<file path="config.mk">
export PLATFORM = ihp-sg13g2
export DESIGN_NAME = codec_cfg_sequencer_flat
export DESIGN_NICKNAME = d
export VERILOG_FILES = /design/src/rtl/codec_cfg_sequencer_pkg.sv /design/src/rtl/codec_cfg_sequencer_if.sv /design/src/rtl/codec_cfg_sequencer_timer.sv /design/src/rtl/codec_cfg_sequencer.sv /design/src/flat_wrapper.sv
export SDC_FILE = /design/constraint.sdc
export NUM_CORES = 1
export LEC_CHECK = 0
export BUFFER_PORTS_ARGS = -buffer_cell sg13g2_buf_4
export CAP_MARGIN = 25
export CORE_MARGIN = 24
export CORE_UTILIZATION = 53
export CTS_CLUSTER_SIZE = 8
export DETAILED_ROUTE_END_ITERATION = 16
export PLACE_DENSITY = 0.76
export SYNTH_ARGS = -nofsm -noshare
export SYNTH_HDL_FRONTEND = slang
export SYNTH_SLANG_ARGS = --single-unit
</file>
<file path="constraint.sdc">
create_clock -name clk -period 1.9 [get_ports clk]
set_clock_uncertainty 0.05 [all_clocks]
set_input_delay 0.57 -clock clk [delete_from_list [all_inputs] [get_ports clk]]
set_output_delay 0.57 -clock clk [all_outputs]
set_load 0.01 [all_outputs]
</file>
<file path="src/rtl/codec_cfg_sequencer_pkg.sv">
// codec_cfg_pkg: sequencer states, codec register addresses and the power-up write table.
package codec_cfg_pkg;

    typedef enum logic [2:0] {IDLE, SEND, WAIT_ACK, GAP, DONE, ERROR} state_e;

    localparam logic [6:0] WM_REG_RESET  = 7'h0F;
    localparam logic [6:0] WM_REG_ACTIVE = 7'h09;

    // Entry 0 soft-resets the codec; the last entry activates the digital interface.
    function automatic logic [15:0] cfg_entry(input logic [3:0] index);
        logic [15:0] e;
        case (index)
            4'd0:    e = {WM_REG_RESET, 9'h000};
            4'd1:    e = {7'h00, 9'h017};
            4'd2:    e = {7'h01, 9'h017};
            4'd3:    e = {7'h02, 9'h079};
            4'd4:    e = {7'h03, 9'h079};
            4'd5:    e = {7'h04, 9'h012};
            4'd6:    e = {7'h05, 9'h000};
            4'd7:    e = {7'h06, 9'h000};
            4'd8:    e = {7'h07, 9'h001};
            4'd9:    e = {7'h08, 9'h000};
            4'd10:   e = {WM_REG_ACTIVE, 9'h001};
            default: e = '0;
        endcase
        return e;
    endfunction

endpackage

</file>
<file path="src/rtl/codec_cfg_sequencer_if.sv">
// codec_cfg_sequencer_if: request/done handshake towards the shared I2C master.
interface codec_cfg_sequencer_if;
    logic        i2c_req;
    logic [6:0]  i2c_dev;
    logic [15:0] i2c_data;
    logic        i2c_done;
    logic        i2c_nack;
    modport master (output i2c_req, i2c_dev, i2c_data, input i2c_done, i2c_nack);
    modport slave  (input i2c_req, i2c_dev, i2c_data, output i2c_done, i2c_nack);
endinterface

</file>
<file path="src/rtl/codec_cfg_sequencer_timer.sv">
// cfg_wait_timer: loadable down-counter that stops at zero; used for write gaps and the ack watchdog.
module cfg_wait_timer #(
    parameter int W = 16
) (
    input  logic         clk,
    input  logic         reset,
    input  logic         load,
    input  logic [W-1:0] load_val,
    input  logic         en,
    output logic [W-1:0] count,
    output logic         zero
);
    assign zero = count == '0;

    always_ff @(posedge clk) begin
        if (reset)
            count <= '0;
        else if (load)
            count <= load_val;
        else if (en && !zero)
            count <= count - 1'b1;
    end
endmodule

</file>
<file path="src/rtl/codec_cfg_sequencer.sv">
// codec_cfg_sequencer: walks the codec power-up register table over the shared I2C master.
// Defining CODEC_CFG_TIMEOUT_EN adds a 2^20-cycle ack watchdog and the timeout_flag output.
module codec_cfg_sequencer
    import codec_cfg_pkg::*;
#(
    parameter int         NUM_REGS   = 11,
    parameter logic [6:0] DEV_ADDR   = 7'h1A,
    parameter int         RESET_WAIT = 1000,
    parameter int         GAP_WAIT   = 100,
    parameter int         MAX_RETRY  = 3
) (
    input  logic                         clk,
    input  logic                         reset,
    input  logic                         start,
    codec_cfg_sequencer_if.master        i2c,
    output logic                         busy,
    output logic                         cfg_done,
    output logic                         cfg_error,
    output logic [3:0]                   cur_index
`ifdef CODEC_CFG_TIMEOUT_EN
    ,
    output logic                         timeout_flag
`endif
);
`ifdef CODEC_CFG_TIMEOUT_EN
    localparam int TW = 20;
`else
    localparam int TW = 16;
`endif
    localparam int             RTW       = $clog2(MAX_RETRY + 1);
    localparam logic [RTW-1:0] RMAX      = RTW'(MAX_RETRY);
    localparam logic [3:0]     LAST      = 4'(NUM_REGS - 1);
    localparam logic [15:0]    RW16      = 16'(RESET_WAIT);
    localparam logic [15:0]    GW16      = 16'(GAP_WAIT);
    localparam logic [TW-1:0]  RESET_LEN = TW'(RW16 == 16'd0 ? 16'd1 : RW16);
    localparam logic [TW-1:0]  GAP_LEN   = TW'(GW16 == 16'd0 ? 16'd1 : GW16);

    state_e         state;
    logic [3:0]     index;
    logic [RTW-1:0] retry;
    logic           again;
    logic           timeout;
    logic           fin;
    logic           fail;
    logic           t_load;
    logic           t_zero;
    logic           gap_end;
    logic [TW-1:0]  t_val;
    logic [TW-1:0]  t_count;

    cfg_wait_timer #(.W(TW)) u_timer (
        .clk      (clk),
        .reset    (reset),
        .load     (t_load),
        .load_val (t_val),
        .en       (state == GAP || state == WAIT_ACK),
        .count    (t_count),
        .zero     (t_zero)
    );

`ifdef CODEC_CFG_TIMEOUT_EN
    assign timeout = !i2c.i2c_done && t_zero;
`else
    assign timeout = 1'b0;
`endif
    assign fin     = i2c.i2c_done || timeout;
    assign fail    = i2c.i2c_nack || timeout;
    assign gap_end = t_zero || t_count == TW'(1);
    // SEND arms the watchdog; a finished transaction reloads the timer for the following gap.
    // A retry also passes through a one-cycle GAP so that i2c_req drops between attempts.
    assign t_load  = state == SEND || (state == WAIT_ACK && fin);
    assign t_val   = state == SEND ? '1 : fail ? TW'(1) : index == 4'd0 ? RESET_LEN : GAP_LEN;

    assign i2c.i2c_req  = state == SEND || state == WAIT_ACK;
    assign i2c.i2c_dev  = DEV_ADDR;
    assign i2c.i2c_data = i2c.i2c_req ? cfg_entry(index) : '0;
    assign busy         = i2c.i2c_req || state == GAP;
    assign cfg_done     = state == DONE;
    assign cfg_error    = state == ERROR;
    assign cur_index    = index;

    always_ff @(posedge clk) begin
        if (reset) begin
            state <= IDLE;
            index <= '0;
            retry <= '0;
            again <= 1'b0;
        end else begin
            case (state)
                IDLE, DONE, ERROR: if (start) begin
                    state <= SEND;
                    index <= '0;
                    retry <= '0;
                end
                SEND: state <= WAIT_ACK;
                WAIT_ACK: if (fin) begin
                    again <= fail;
                    state <= fail && retry == RMAX ? ERROR : GAP;
                    if (fail && retry != RMAX)
                        retry <= retry + 1'b1;
                end
                GAP: if (gap_end) begin
                    state <= again || index != LAST ? SEND : DONE;
                    if (!again && index != LAST) begin
                        index <= index + 1'b1;
                        retry <= '0;
                    end
                end
                default: state <= IDLE;
            endcase
        end
    end

`ifdef CODEC_CFG_TIMEOUT_EN
    always_ff @(posedge clk) begin
        if (reset)
            timeout_flag <= 1'b0;
        else if (start && !busy)
            timeout_flag <= 1'b0;
        else if (state == WAIT_ACK && timeout)
            timeout_flag <= 1'b1;
    end
`endif
endmodule

</file>
<file path="src/flat_wrapper.sv">
// flat-port wrapper written by rule: the top's interface ports become plain ports
module codec_cfg_sequencer_flat import codec_cfg_pkg::*;
#(
    parameter int         NUM_REGS   = 11,
    parameter logic [6:0] DEV_ADDR   = 7'h1A,
    parameter int         RESET_WAIT = 1000,
    parameter int         GAP_WAIT   = 100,
    parameter int         MAX_RETRY  = 3
)
  (clk, reset, start, busy, cfg_done, cfg_error, cur_index, i2c_i2c_req, i2c_i2c_dev, i2c_i2c_data, i2c_i2c_done, i2c_i2c_nack);
  codec_cfg_sequencer_if i2c_i ();
  input  logic clk;
  input  logic reset;
  input  logic start;
  output logic busy;
  output logic cfg_done;
  output logic cfg_error;
  output logic [3:0] cur_index;
  output wire logic [$bits(i2c_i.i2c_req)-1:0] i2c_i2c_req;
  output wire logic [$bits(i2c_i.i2c_dev)-1:0] i2c_i2c_dev;
  output wire logic [$bits(i2c_i.i2c_data)-1:0] i2c_i2c_data;
  input wire logic [$bits(i2c_i.i2c_done)-1:0] i2c_i2c_done;
  input wire logic [$bits(i2c_i.i2c_nack)-1:0] i2c_i2c_nack;
  assign i2c_i2c_req = i2c_i.i2c_req;
  assign i2c_i2c_dev = i2c_i.i2c_dev;
  assign i2c_i2c_data = i2c_i.i2c_data;
  assign i2c_i.i2c_done = i2c_i2c_done;
  assign i2c_i.i2c_nack = i2c_i2c_nack;
  codec_cfg_sequencer #(.NUM_REGS(NUM_REGS), .DEV_ADDR(DEV_ADDR), .RESET_WAIT(RESET_WAIT), .GAP_WAIT(GAP_WAIT), .MAX_RETRY(MAX_RETRY)) u_core (.clk(clk), .reset(reset), .start(start), .i2c(i2c_i), .busy(busy), .cfg_done(cfg_done), .cfg_error(cfg_error), .cur_index(cur_index));
endmodule
</file>
==> metrics.md, run 1 <==
| Metric | Value |
|---|---|
| DR WL Metal4 | `196 um` |
| Post-synth cell types | `36` |
| Vias in the first global route | `2033` |
| FILL cells | `385` |
| Metal3 Use GR | `9.68%` |
| Area growth syn-to-layout | `18.8%` |
| Post-route DRC violation count | `0` |
| Main synth FF type | `dfrbpq_1` |
| N_diodes | `0` |
| Max cap viols | `0` |
| Core ar. | `0.00719 sq mm` |
| Hpwl dp | `5970 um` |
| Clock Path Buffers | `2` |
| Lkg Pwr | `175 nW` |
| Area share of the largest cell type after synthesis | `43.3%` |
| Final Slew Violations | `0` |
| Chip Width | `134 um` |
| Starting Density | `55.2%` |
| Std cell rows | `22` |
| Critical Path AT | `1.82 ns` |
| GRT Overall Usage | `5.91%` |
| Via count | `1995` |
| Fin crit share | `92.2%` |
| Total CTS buffers | `9` |
| Metal3 WL | `3490 um` |
| Area contributors post-synth | `dfrbpq_1 43%, nor2_1 5.3%, a21oi_1 5.0%` |
| IO buf count | `23` |
| Sequential-to-total area share from yosys stat | `43.3%` |
| DR iter-0 viols | `131` |
| R2R Path Start | `u_core.u_timer.count[13]` |
| First-pass GRT wire length | `11900 um` |
| Max-Slew Margin vs Limit | `85.2%` |
| Metal4 usage | `0%` |
| Fin nets | `351` |
| TNS Setup | `0 ns` |
| Hold WC Path Type | `flop to flop` |
| GR peak layer | `Metal2` |
| Worst slew pin tran | `0.372 ns` |
| Die height | `134 um` |
| WS Path Type | `flop to flop` |
| Unrepaired setup endpoints after global routing | `no` |
| CTS tree | `built` |
| Req. time, crit path | `1.96 ns` |
| Pwr/cell area | `393 mW/mm^2` |
| ANT nets after route | `0` |
| Setup-failing EPs final | `0` |
| Tapcell count | `0` |
| I/O Pins | `36` |
| CP endpoint kind | `flop` |
| Clock insertion delay at the later pin of the skew report | `0.23 ns` |
| Routability cong. | `0.523` |
| Clk sink count | `35` |
| Vias/cell | `5.72` |
| Core Util, Final | `65.5%` |
| Max-fanout violation count | `0` |
| Final min period | `1.75 ns` |
| Wl on Metal2 | `3740 um` |
| Fmax | `571 MHz` |
| Drt pass-1 iters | `4` |
| Cells after synthesis | `274` |
| FF-to-FF setup slack | `0.15 ns` |
| Grt ovf | `0` |
| Post-CTS Setup Bufs | `0` |
| Yosys warns | `1` |
| DRT Wirelength | `7450 um` |
| Largest net degree at the start of global routing | `9` |
| Most numerous cell in the Yosys netlist | `dfrbpq_1` |
| Top cells by count, synth | `35 x dfrbpq_1, 29 x nor2_1, 22 x a21oi_1` |
| Clk slew on worst S/H paths | `0.04 ns` |
| H-tree depth | `3` |
| Critical path launch point | `u_core.u_timer.count[13]` |
| Status | `completed` |
| FF-to-FF path depth | `7` |
| Fin. Hold Viols | `0` |
| CP max FO | `8` |
| Most area-hungry cell type in the Yosys netlist | `dfrbpq_1` |
| Routed length per instance | `21.3 um` |
| Worst setup SP type | `flop` |
| Worst VDD drop | `2.77 mV` |
| Initial antenna violation count | `0` |
| Root Buffer | `buf_4` |
| Share of cells above drive strength 1 | `11.7%` |
| Mapped cell area | `0.00396 sq mm` |
| Metal2 Track Usage GR | `14.4%` |
| Die Footprint | `0.0181 sq mm` |
| Synth Register Bits | `35` |
| Syn Area/Cell | `14.5 sq um` |
==> critical path, stage by stage, from the launching register on <==
cell	delay [ns]
dfrbpq_1	0.21
nor4_2	0.20
and4_1	0.32
mux2_2	0.22
a221oi_1	0.33
nand2b_1	0.12
o21ai_1	0.10
a21o_1	0.09
==> how the worst min path moves through the flow <==
stage	startpoint	to	slack [ns]	depth (start not counted)
finish	u_core.retry[1]	u_core.retry[1]	0.26	2
global route	u_core.retry[1]	u_core.retry[1]	0.27	2
CTS	u_core.retry[1]	u_core.retry[1]	0.27	2
detailed placement	u_core.retry[1]	u_core.retry[1]	0.25	2
global placement	u_core.retry[1]	u_core.retry[1]	0.25	2
floorplan	u_core.retry[1]	u_core.retry[1]	0.23	2
==> cell families after synthesis <==
family | synth area share (%)
AND/OR/NAND/NOR | 30.6
AO/OA/AOI/OAI | 14.9
buffers and inverters | 6.96
flip-flops | 43.3
XOR/XNOR | 2.56
multiplexers | 1.42
other | 0.366
==> where the power goes <==
group | total [mW] | internal (mW) | switching, mW
Combinational | 0.363 | 0.159 | 0.204
Clock | 0.361 | 0.181 | 0.180
Sequential | 1.13 | 1.08 | 0.0473
Total | 1.85 | 1.42 | 0.431
==> timing repair <==
item / CTS / global route
setup endpoints to repair: 0 / 5
hold buffers: 0 / 0
gates resized for setup: 0 / 1
endpoints found under the hold margin: 0 / 0
==> stage by stage <==
step           instances  power (mW)  setup WS (ns)  cell area, sq um  hold WS, ns
2_1_floorplan        319        1.40          0.270              4290        0.226
3_5_place_dp         335        1.49          0.180              4550        0.254
3_3_place_gp         335        1.48          0.231              4550        0.247
5_1_grt              349        1.95       0.000395              4710        0.271
6_report             349        1.85          0.148              4710        0.259
4_1_cts              349        1.85         0.0459              4700        0.265
==> cell type report <==
class                      count  area, sq um  share of cell area [%]
clock buffer                   9          131                    2.77
inverter                      13         70.8                    1.50
timing repair buffer          40          459                    9.75
clock inverter                 5         27.2                   0.578
sequential                    35         1710                    36.4
tie                           47          341                    7.24
multi-input combinational    200         1960                    41.7
==> cells in the final DEF, fill, tap and decap left out, drive strengths merged, types with 14 or more instances in the layout <==
cell type	n
nand2	18
tiehi	38
and2	14
a21oi	22
inv	18
buf	49
nor3	16
o21ai	20
nor2	30
dfrbpq	35
==> layer usage <==
metal,part of all wire [%],vias up
Metal4,2.6,2
Metal3,47,49
Metal5,0.30,-
Metal2,50,883
Metal1,-,1061
Power figures use the tool's default switching activity.
==> run 2: changes to the inputs <==
--- a/config.mk
+++ b/config.mk
@@ -5,12 +5,14 @@
 export SDC_FILE = /design/constraint.sdc
 export NUM_CORES = 1
 export LEC_CHECK = 0
+export ABC_AREA = 1
 export BUFFER_PORTS_ARGS = -buffer_cell sg13g2_buf_4
 export CAP_MARGIN = 25
 export CORE_MARGIN = 24
 export CORE_UTILIZATION = 53
 export CTS_CLUSTER_SIZE = 8
 export DETAILED_ROUTE_END_ITERATION = 16
+export GPL_ROUTABILITY_DRIVEN = 0
 export PLACE_DENSITY = 0.76
 export SYNTH_ARGS = -nofsm -noshare
 export SYNTH_HDL_FRONTEND = slang
==> run 2 against run 1 <==
Combinational power rose to 4.3 times the previous value. Worst hold slack better by 0.0069 ns. Register-to-register slack improved by 0.02 ns. Synthesized cell count up 4.0%. Utilization increased by 3.8 points. Non-clock buffer count is 1 higher. Critical path depth rose by 1. Clock power increased by 2%. Die area down 2.0%.
==> metrics.md, run 2 <==
| Metric | Value |
|---|---|
| Status | `completed` |
| TNS Setup | `0 ns (unchanged)` |
| Grt ovf | `0 (unchanged)` |
| Design area | `0.00468 sq mm (-0.69%)` |
| Hold WC Path Type | `flop to flop` |
| Clock insertion delay at the later pin of the skew report | `0.23 ns (about the same)` |
| Clock Path Buffers | `2 (unchanged)` |
| Die Footprint | `0.0177 sq mm (-2.0%)` |
| Mapped cell area | `0.00384 sq mm (-3.1%)` |
| Area share of the largest cell type after synthesis | `44.6% (+1.4 points)` |
| Vias/cell | `5.32 (-6.9%)` |
| Top cells by count, synth | `42 x nand2_1, 35 x dfrbpq_1, 33 x nor2_1` |
| Critical path launch point | `u_core.state[1]` |
| Fin nets | `367 (+4.6%)` |
| Hold path cells | `2 (unchanged)` |
| Post-route DRC violation count | `0 (unchanged)` |
| Max-fanout violation count | `0 (unchanged)` |
| Most area-hungry cell type in the Yosys netlist | `dfrbpq_1` |
| Worst setup SP type | `flop` |
| Area contributors post-synth | `dfrbpq_1 45%, nand2_1 7.9%, a21oi_1 6.6%` |
| IO buf count | `23 (unchanged)` |
| DRT Wirelength | `7440 um (-0.17%)` |
| Area growth syn-to-layout | `21.7%` |
| Final min period | `1.75 ns (+0.00169 ns)` |
| DR iter-0 viols | `136 (+3.8%)` |
| Cells after synthesis | `285 (+4.0%)` |
| ANT nets after route | `0 (unchanged)` |
| Fin. Hold Viols | `0 (unchanged)` |
| FF-to-FF setup slack | `0.17 ns (+0.02 ns)` |
| R2R Path Start | `u_core.state[2]` |
| Chip Width | `133 um (-1.0%)` |
| GRT Overall Usage | `5.99% (+0.078 points)` |
| Initial antenna violation count | `0 (unchanged)` |
| FF-to-FF path depth | `14 (+7)` |
| Tapcell count | `0 (unchanged)` |
| First-pass GRT wire length | `11800 um (-0.49%)` |
| Most numerous cell in the Yosys netlist | `nand2_1` |
| Max-Slew Margin vs Limit | `86.1% (+0.88 points)` |
| Max cap viols | `0 (unchanged)` |
| Layout Cells excl Fill | `365 (+4.6%)` |
| Sequential-to-total area share from yosys stat | `44.6% (+1.4 points)` |
| Largest net degree at the start of global routing | `9 (unchanged)` |
| CP max FO | `7 (-1)` |
| Post-synth cell types | `29 (-19%)` |
| Main synth FF type | `dfrbpq_1` |
| Worst VDD drop | `10.1 mV (+270%)` |
| Final Slew Violations | `0 (unchanged)` |
| Std cell rows | `21 (-4.5%)` |
| Vias in the first global route | `1992 (-2.0%)` |
| Starting Density | `57.0% (+1.8 points)` |
| Unrepaired setup endpoints after global routing | `no` |
| H-tree depth | `3 (unchanged)` |
| Hold Startpoint | `u_core.u_timer.count[5]` |
| Req. time, crit path | `1.28 ns (-0.68 ns)` |
| CP endpoint kind | `output pin` |
| Fmax | `570 MHz (about the same)` |
| Area post-placement | `0.00444 sq mm (-2.2%)` |
| Total CTS buffers | `9 (unchanged)` |
| Critical Path AT | `1.13 ns (-0.69 ns)` |
| Most frequent cells in the layout | `39 x nand2_1, 38 x tiehi, 35 x dfrbpq_1, 34 x inv_1, 34 x buf_4` |
| Placed instance count | `346 (+3.3%)` |
| WS Path Type | `flop to output pin` |
| Lkg Pwr | `150 nW (-15%)` |
| Fin crit share | `92.3% (about the same)` |
| I/O Pins | `36 (unchanged)` |
| Total power | `3.38 mW (+83%)` |
| Hold endpoint | `u_core.u_timer.count[5]` |
| Share of cells above drive strength 1 | `16.4% (+4.7 points)` |
| Worst slew pin tran | `0.349 ns (-0.0221 ns)` |
| Via count | `1942 (-2.7%)` |
| Core ar. | `0.00674 sq mm (-6.1%)` |
| Drt pass-1 iters | `4 (unchanged)` |
| Core Util, Final | `69.3% (+3.8 points)` |
| Commonest non-fill, non-tap cell in the layout | `nand2_1` |
| Root Buffer | `buf_4` |
| Yosys warns | `1 (unchanged)` |
| Setup-failing EPs final | `0 (unchanged)` |
| Syn Area/Cell | `13.5 sq um (-6.9%)` |
| Synth Register Bits | `35 (unchanged)` |
| FILL cells | `361 (-6.2%)` |
| CTS tree | `built` |
| Clk slew on worst S/H paths | `0.04 ns (about the same)` |
| Routed length per instance | `20.4 um (-4.6%)` |
| Pwr/cell area | `723 mW/mm^2 (+84%)` |
| Die height | `133 um (-1.0%)` |
| Hpwl dp | `5890 um (-1.3%)` |
| Clk sink count | `35 (unchanged)` |
| N_diodes | `0 (unchanged)` |
-- run 2: cell count changes in the layout (fill, tap and decap cells not counted), sizes merged, moves of 4 or more --
cell | previous run | this run
a21oi | 22 | 28
and2 | 14 | 2
inv | 18 | 39
nand2 | 18 | 47
nand2b | 13 | 3
nand3 | 5 | 9
nor2 | 30 | 37
nor2b | 9 | 14
nor3 | 16 | 9
nor4 | 7 | 1
-- run 2: where the power goes --
group / internal, mW / switching, mW
Sequential: 1.34 / 0.122
Combinational: 0.663 / 0.889
Clock: 0.181 / 0.185
Total: 2.18 / 1.20
-- run 2: timing repair --
action,CTS,global route
setup buffers,0,5
gates resized for setup,1,8
endpoints found under the hold margin,0,0
setup endpoints to repair,4,15
pin swaps,0,1
hold buffers,0,0
-- run 2: cells by family (layout without fill, tap and decap cells) --
logic type / count (synthesis) / in the layout / synth area share, %
DFF: 35 / 35 / 44.6
buffers and inverters: 54 / 89 / 9.26
and+or+nand+nor: 125 / 125 / 27.1
AOI/OAI and AO/OA: 60 / 60 / 15.3
other: 2 / 47 / 0.378
xor gates and xnor gates: 9 / 9 / 3.40
-- run 2: worst max-delay path, cell delays in order, from the launching register on --
cell and delay (ns):
dfrbpq_1 0.23, inv_2 0.08, nor2_2 0.08, nand2_2 0.07, inv_1 0.07, nor2_2 0.08, buf_2 0.12, nor2b_1 0.07
buf_4 0.10
-- run 2: worst max-delay path by stage --
stage                                 end  cells after the start
after floorplan           i2c_i2c_data[5]                      7
after global placement               flop                      9
final                     i2c_i2c_data[0]                      8
after CTS                 i2c_i2c_data[0]                      8
after detailed placement             flop                      9
after global routing                 flop                     14
-- run 2: metrics by stage --
step	hold WS (ns)	worst slack, ns
after floorplan	0.235	0.311
after global placement	0.250	0.177
after detailed placement	0.256	0.0922
after CTS	0.271	0.00196
after global routing	0.291	0.0124
final	0.266	0.146
-- run 2: layout make-up --
cell class                 instances  area [sq um]  area share [%]
multi-input combinational        194          1780            38.1
sequential                        35          1710            36.7
timing repair buffer              41           483            10.3
tie                               47           341            7.30
inverter                          34           198            4.23
clock buffer                       9           131            2.79
clock inverter                     5          27.2           0.582
-- run 2: per-layer routing --
layer	global-route usage [%]	wire length, um	vias up
Metal2	13.8	3670	851
Metal3	10.5	3590	40
Metal4	0	178	0
Metal5	0	0	-
Metal1	-	-	1051
==> run 3: changes to the inputs <==
--- a/config.mk
+++ b/config.mk
@@ -9,11 +9,11 @@
 export BUFFER_PORTS_ARGS = -buffer_cell sg13g2_buf_4
 export CAP_MARGIN = 25
 export CORE_MARGIN = 24
-export CORE_UTILIZATION = 53
+export CORE_UTILIZATION = 52
 export CTS_CLUSTER_SIZE = 8
 export DETAILED_ROUTE_END_ITERATION = 16
 export GPL_ROUTABILITY_DRIVEN = 0
-export PLACE_DENSITY = 0.76
+export PLACE_DENSITY = 0.78
 export SYNTH_ARGS = -nofsm -noshare
 export SYNTH_HDL_FRONTEND = slang
 export SYNTH_SLANG_ARGS = --single-unit
==> constraint.sdc (replaced) <==
create_clock -name clk -period 1.5 [get_ports clk]
set_clock_uncertainty 0.05 [all_clocks]
set_input_delay 0.45 -clock clk [delete_from_list [all_inputs] [get_ports clk]]
set_output_delay 0.45 -clock clk [all_outputs]
set_load 0.01 [all_outputs]
==> run 3 against run 2 <==
The run now ends with setup timing unresolved. Utilization up 9.4 points. Cell area increased by 20%. First-iteration DRC count increased by 10%. Worst hold slack improved by 0.017 ns. Global-route usage increased by 0.42 points. Total power up 57%. Non-clock buffer count rose by 79. Routed wire length rose by 20%. Flip-flop and latch count stayed put. Largest cell class unchanged.
==> metrics.md, run 3 (synthesis results as in run 2) <==
| Metric | Value |
|---|---|
| Status | `finished with violations` |
| Failing checks | `setup timing` |
| Unrepaired setup endpoints after global routing | `yes` |
| DR iter-0 viols | `150 (+10%)` |
| N_diodes | `0 (unchanged)` |
| Clk slew on worst S/H paths | `0.04 ns (about the same)` |
| DP Worst Slack | `-0.0567 ns (-0.149 ns)` |
| R2R Path Start | `u_core.state[1]` |
| Vias in the first global route | `2174 (+9.1%)` |
| Commonest non-fill, non-tap cell in the layout | `buf_1` |
| Max-fanout violation count | `0 (unchanged)` |
| Most frequent cells in the layout | `74 x buf_1, 38 x tiehi, 28 x inv_1, 28 x buf_4` |
| Final Slew Violations | `0 (unchanged)` |
| First-pass GRT wire length | `12800 um (+8.1%)` |
| Layout Cells excl Fill | `444 (+22%)` |
| Clock insertion delay at the later pin of the skew report | `0.23 ns (about the same)` |
| Starting Density | `53.8% (-3.2 points)` |
| Hold endpoint | `u_core.retry[1]` |
| Hold WC Path Type | `flop to flop` |
| FF-to-FF setup slack | `-0.07 ns (-0.24 ns)` |
| Total power | `5.32 mW (+57%)` |
| Via count | `2352 (+21%)` |
| Worst slew pin tran | `0.219 ns (-0.131 ns)` |
| Clock Path Buffers | `2 (unchanged)` |
| Hold path cells | `2 (unchanged)` |
| Placed instance count | `397 (+15%)` |
| I/O Pins | `36 (unchanged)` |
| Area growth syn-to-layout | `46.5%` |
| Die height | `134 um (+0.61%)` |
| Hpwl dp | `6360 um (+8.0%)` |
| Largest net degree at the start of global routing | `9 (unchanged)` |
| GRT Overall Usage | `6.40% (+0.42 points)` |
| Fmax | `637 MHz` |
| Final min period | `1.57 ns` |
| Fin crit share | `105%` |
| Routed length per instance | `20.0 um (-1.6%)` |
| Req. time, crit path | `1.54 ns (+0.26 ns)` |
| Initial antenna violation count | `0 (unchanged)` |
| Std cell rows | `22 (+4.8%)` |
| Core ar. | `0.00715 sq mm (+5.9%)` |
| Clk sink count | `35 (unchanged)` |
| Root Buffer | `buf_4` |
| Share of cells above drive strength 1 | `29.1% (+13 points)` |
| Pwr/cell area | `945 mW/mm^2 (+31%)` |
| Die Footprint | `0.0179 sq mm (+1.2%)` |
| CP endpoint kind | `flop` |
| Post-CTS Hold Fix Bufs | `0 (unchanged)` |
| Max cap viols | `0 (unchanged)` |
| Setup-failing EPs final | `17 (+17)` |
| Drt pass-1 iters | `4 (unchanged)` |
| FF-to-FF path depth | `15 (+1)` |
| Fin nets | `446 (+22%)` |
| Fin. Hold Viols | `0 (unchanged)` |
| Lkg Pwr | `141 nW (-5.8%)` |
| Post-route DRC violation count | `0 (unchanged)` |
| Chip Width | `134 um (+0.61%)` |
| CTS tree | `built` |
| IO buf count | `23 (unchanged)` |
| Final hold slack | `0.282 ns (+0.0167 ns)` |
| Worst VDD drop | `7.70 mV (-24%)` |
| Tapcell count | `0 (unchanged)` |
| Critical Path AT | `1.61 ns (+0.48 ns)` |
| Worst setup SP type | `flop` |
| H-tree depth | `3 (unchanged)` |
| WS Path Type | `flop to flop` |
| Max-Slew Margin vs Limit | `91.3% (+5.2 points)` |
| Hold Startpoint | `u_core.retry[1]` |
| Total CTS buffers | `9 (unchanged)` |
| Grt ovf | `0 (unchanged)` |
| Core Util, Final | `78.8% (+9.4 points)` |
| Worst Slack Setup Final | `-0.0698 ns (-0.216 ns)` |
| CP max FO | `5 (-2)` |
| Vias/cell | `5.30 (-0.44%)` |
| DRT Wirelength | `8900 um (+20%)` |
| ANT nets after route | `0 (unchanged)` |
[run 3: final cells by class]
type / instances / area [sq um]
clock inverters: 5 / 27.2
clock buffers: 9 / 131
inverters: 34 / 216
tie cells: 47 / 341
repair buffers: 120 / 1250
multi-input cells: 194 / 1930
flip-flops and latches: 35 / 1730
fillers: 288 / 1520
[run 3: worst max path at each step]
stage,from,end,slack (ns)
finish,u_core.state[1],flop,-0.07
global route,u_core.u_timer.count[0],flop,-0.19
CTS,u_core.state[1],i2c_i2c_data[11],-0.04
detailed placement,start,flop,-0.06
global placement,start,flop,-0.01
floorplan,u_core.state[2],i2c_i2c_data[5],0.03
[run 3: power breakdown]
| part | internal, mW | total, mW | switching, mW |
|---|---|---|---|
| combinational | 1.51 | 3.06 | 1.55 |
| clock | 0.230 | 0.456 | 0.227 |
| sequential | 1.71 | 1.81 | 0.0977 |
[run 3: through the flow]
| step | area, sq um | setup TNS (ns) |
|---|---|---|
| finish | 5630 | -0.440 |
| CTS | 5250 | -0.247 |
| detailed placement | 4830 | -0.235 |
| floorplan | 4170 | 0 |
| global route | 5630 | -2.98 |
| global placement | 4830 | -0.0129 |
[run 3: metal layers]
layer	wire length [um]	global-route usage (%)	part of all wire [%]
Metal2	4930	16.6	55
Metal3	3500	9.55	39
Metal4	463	0.365	5.2
Metal5	12	0	0.13
[run 3: repair_timing]
item	in CTS	in global routing
setup buffers	19	19
gates resized for setup	35	54
endpoints found under the setup margin	20	39
pin swaps	9	21
cloned	0	0
[run 3: worst max-delay path, stage by stage (launching register included)]
cell and delay, ns:
dfrbpq_1 0.20, inv_2 0.04, buf_2 0.08, nor2_2 0.07
inv_1 0.09, a21oi_2 0.09, nand2_2 0.08, nand4_1 0.05
buf_2 0.11, buf_1 0.12, nand2_1 0.06, o21ai_1 0.05
nand2_2 0.12, nand2_1 0.07, nand2_1 0.06, a21oi_1 0.10
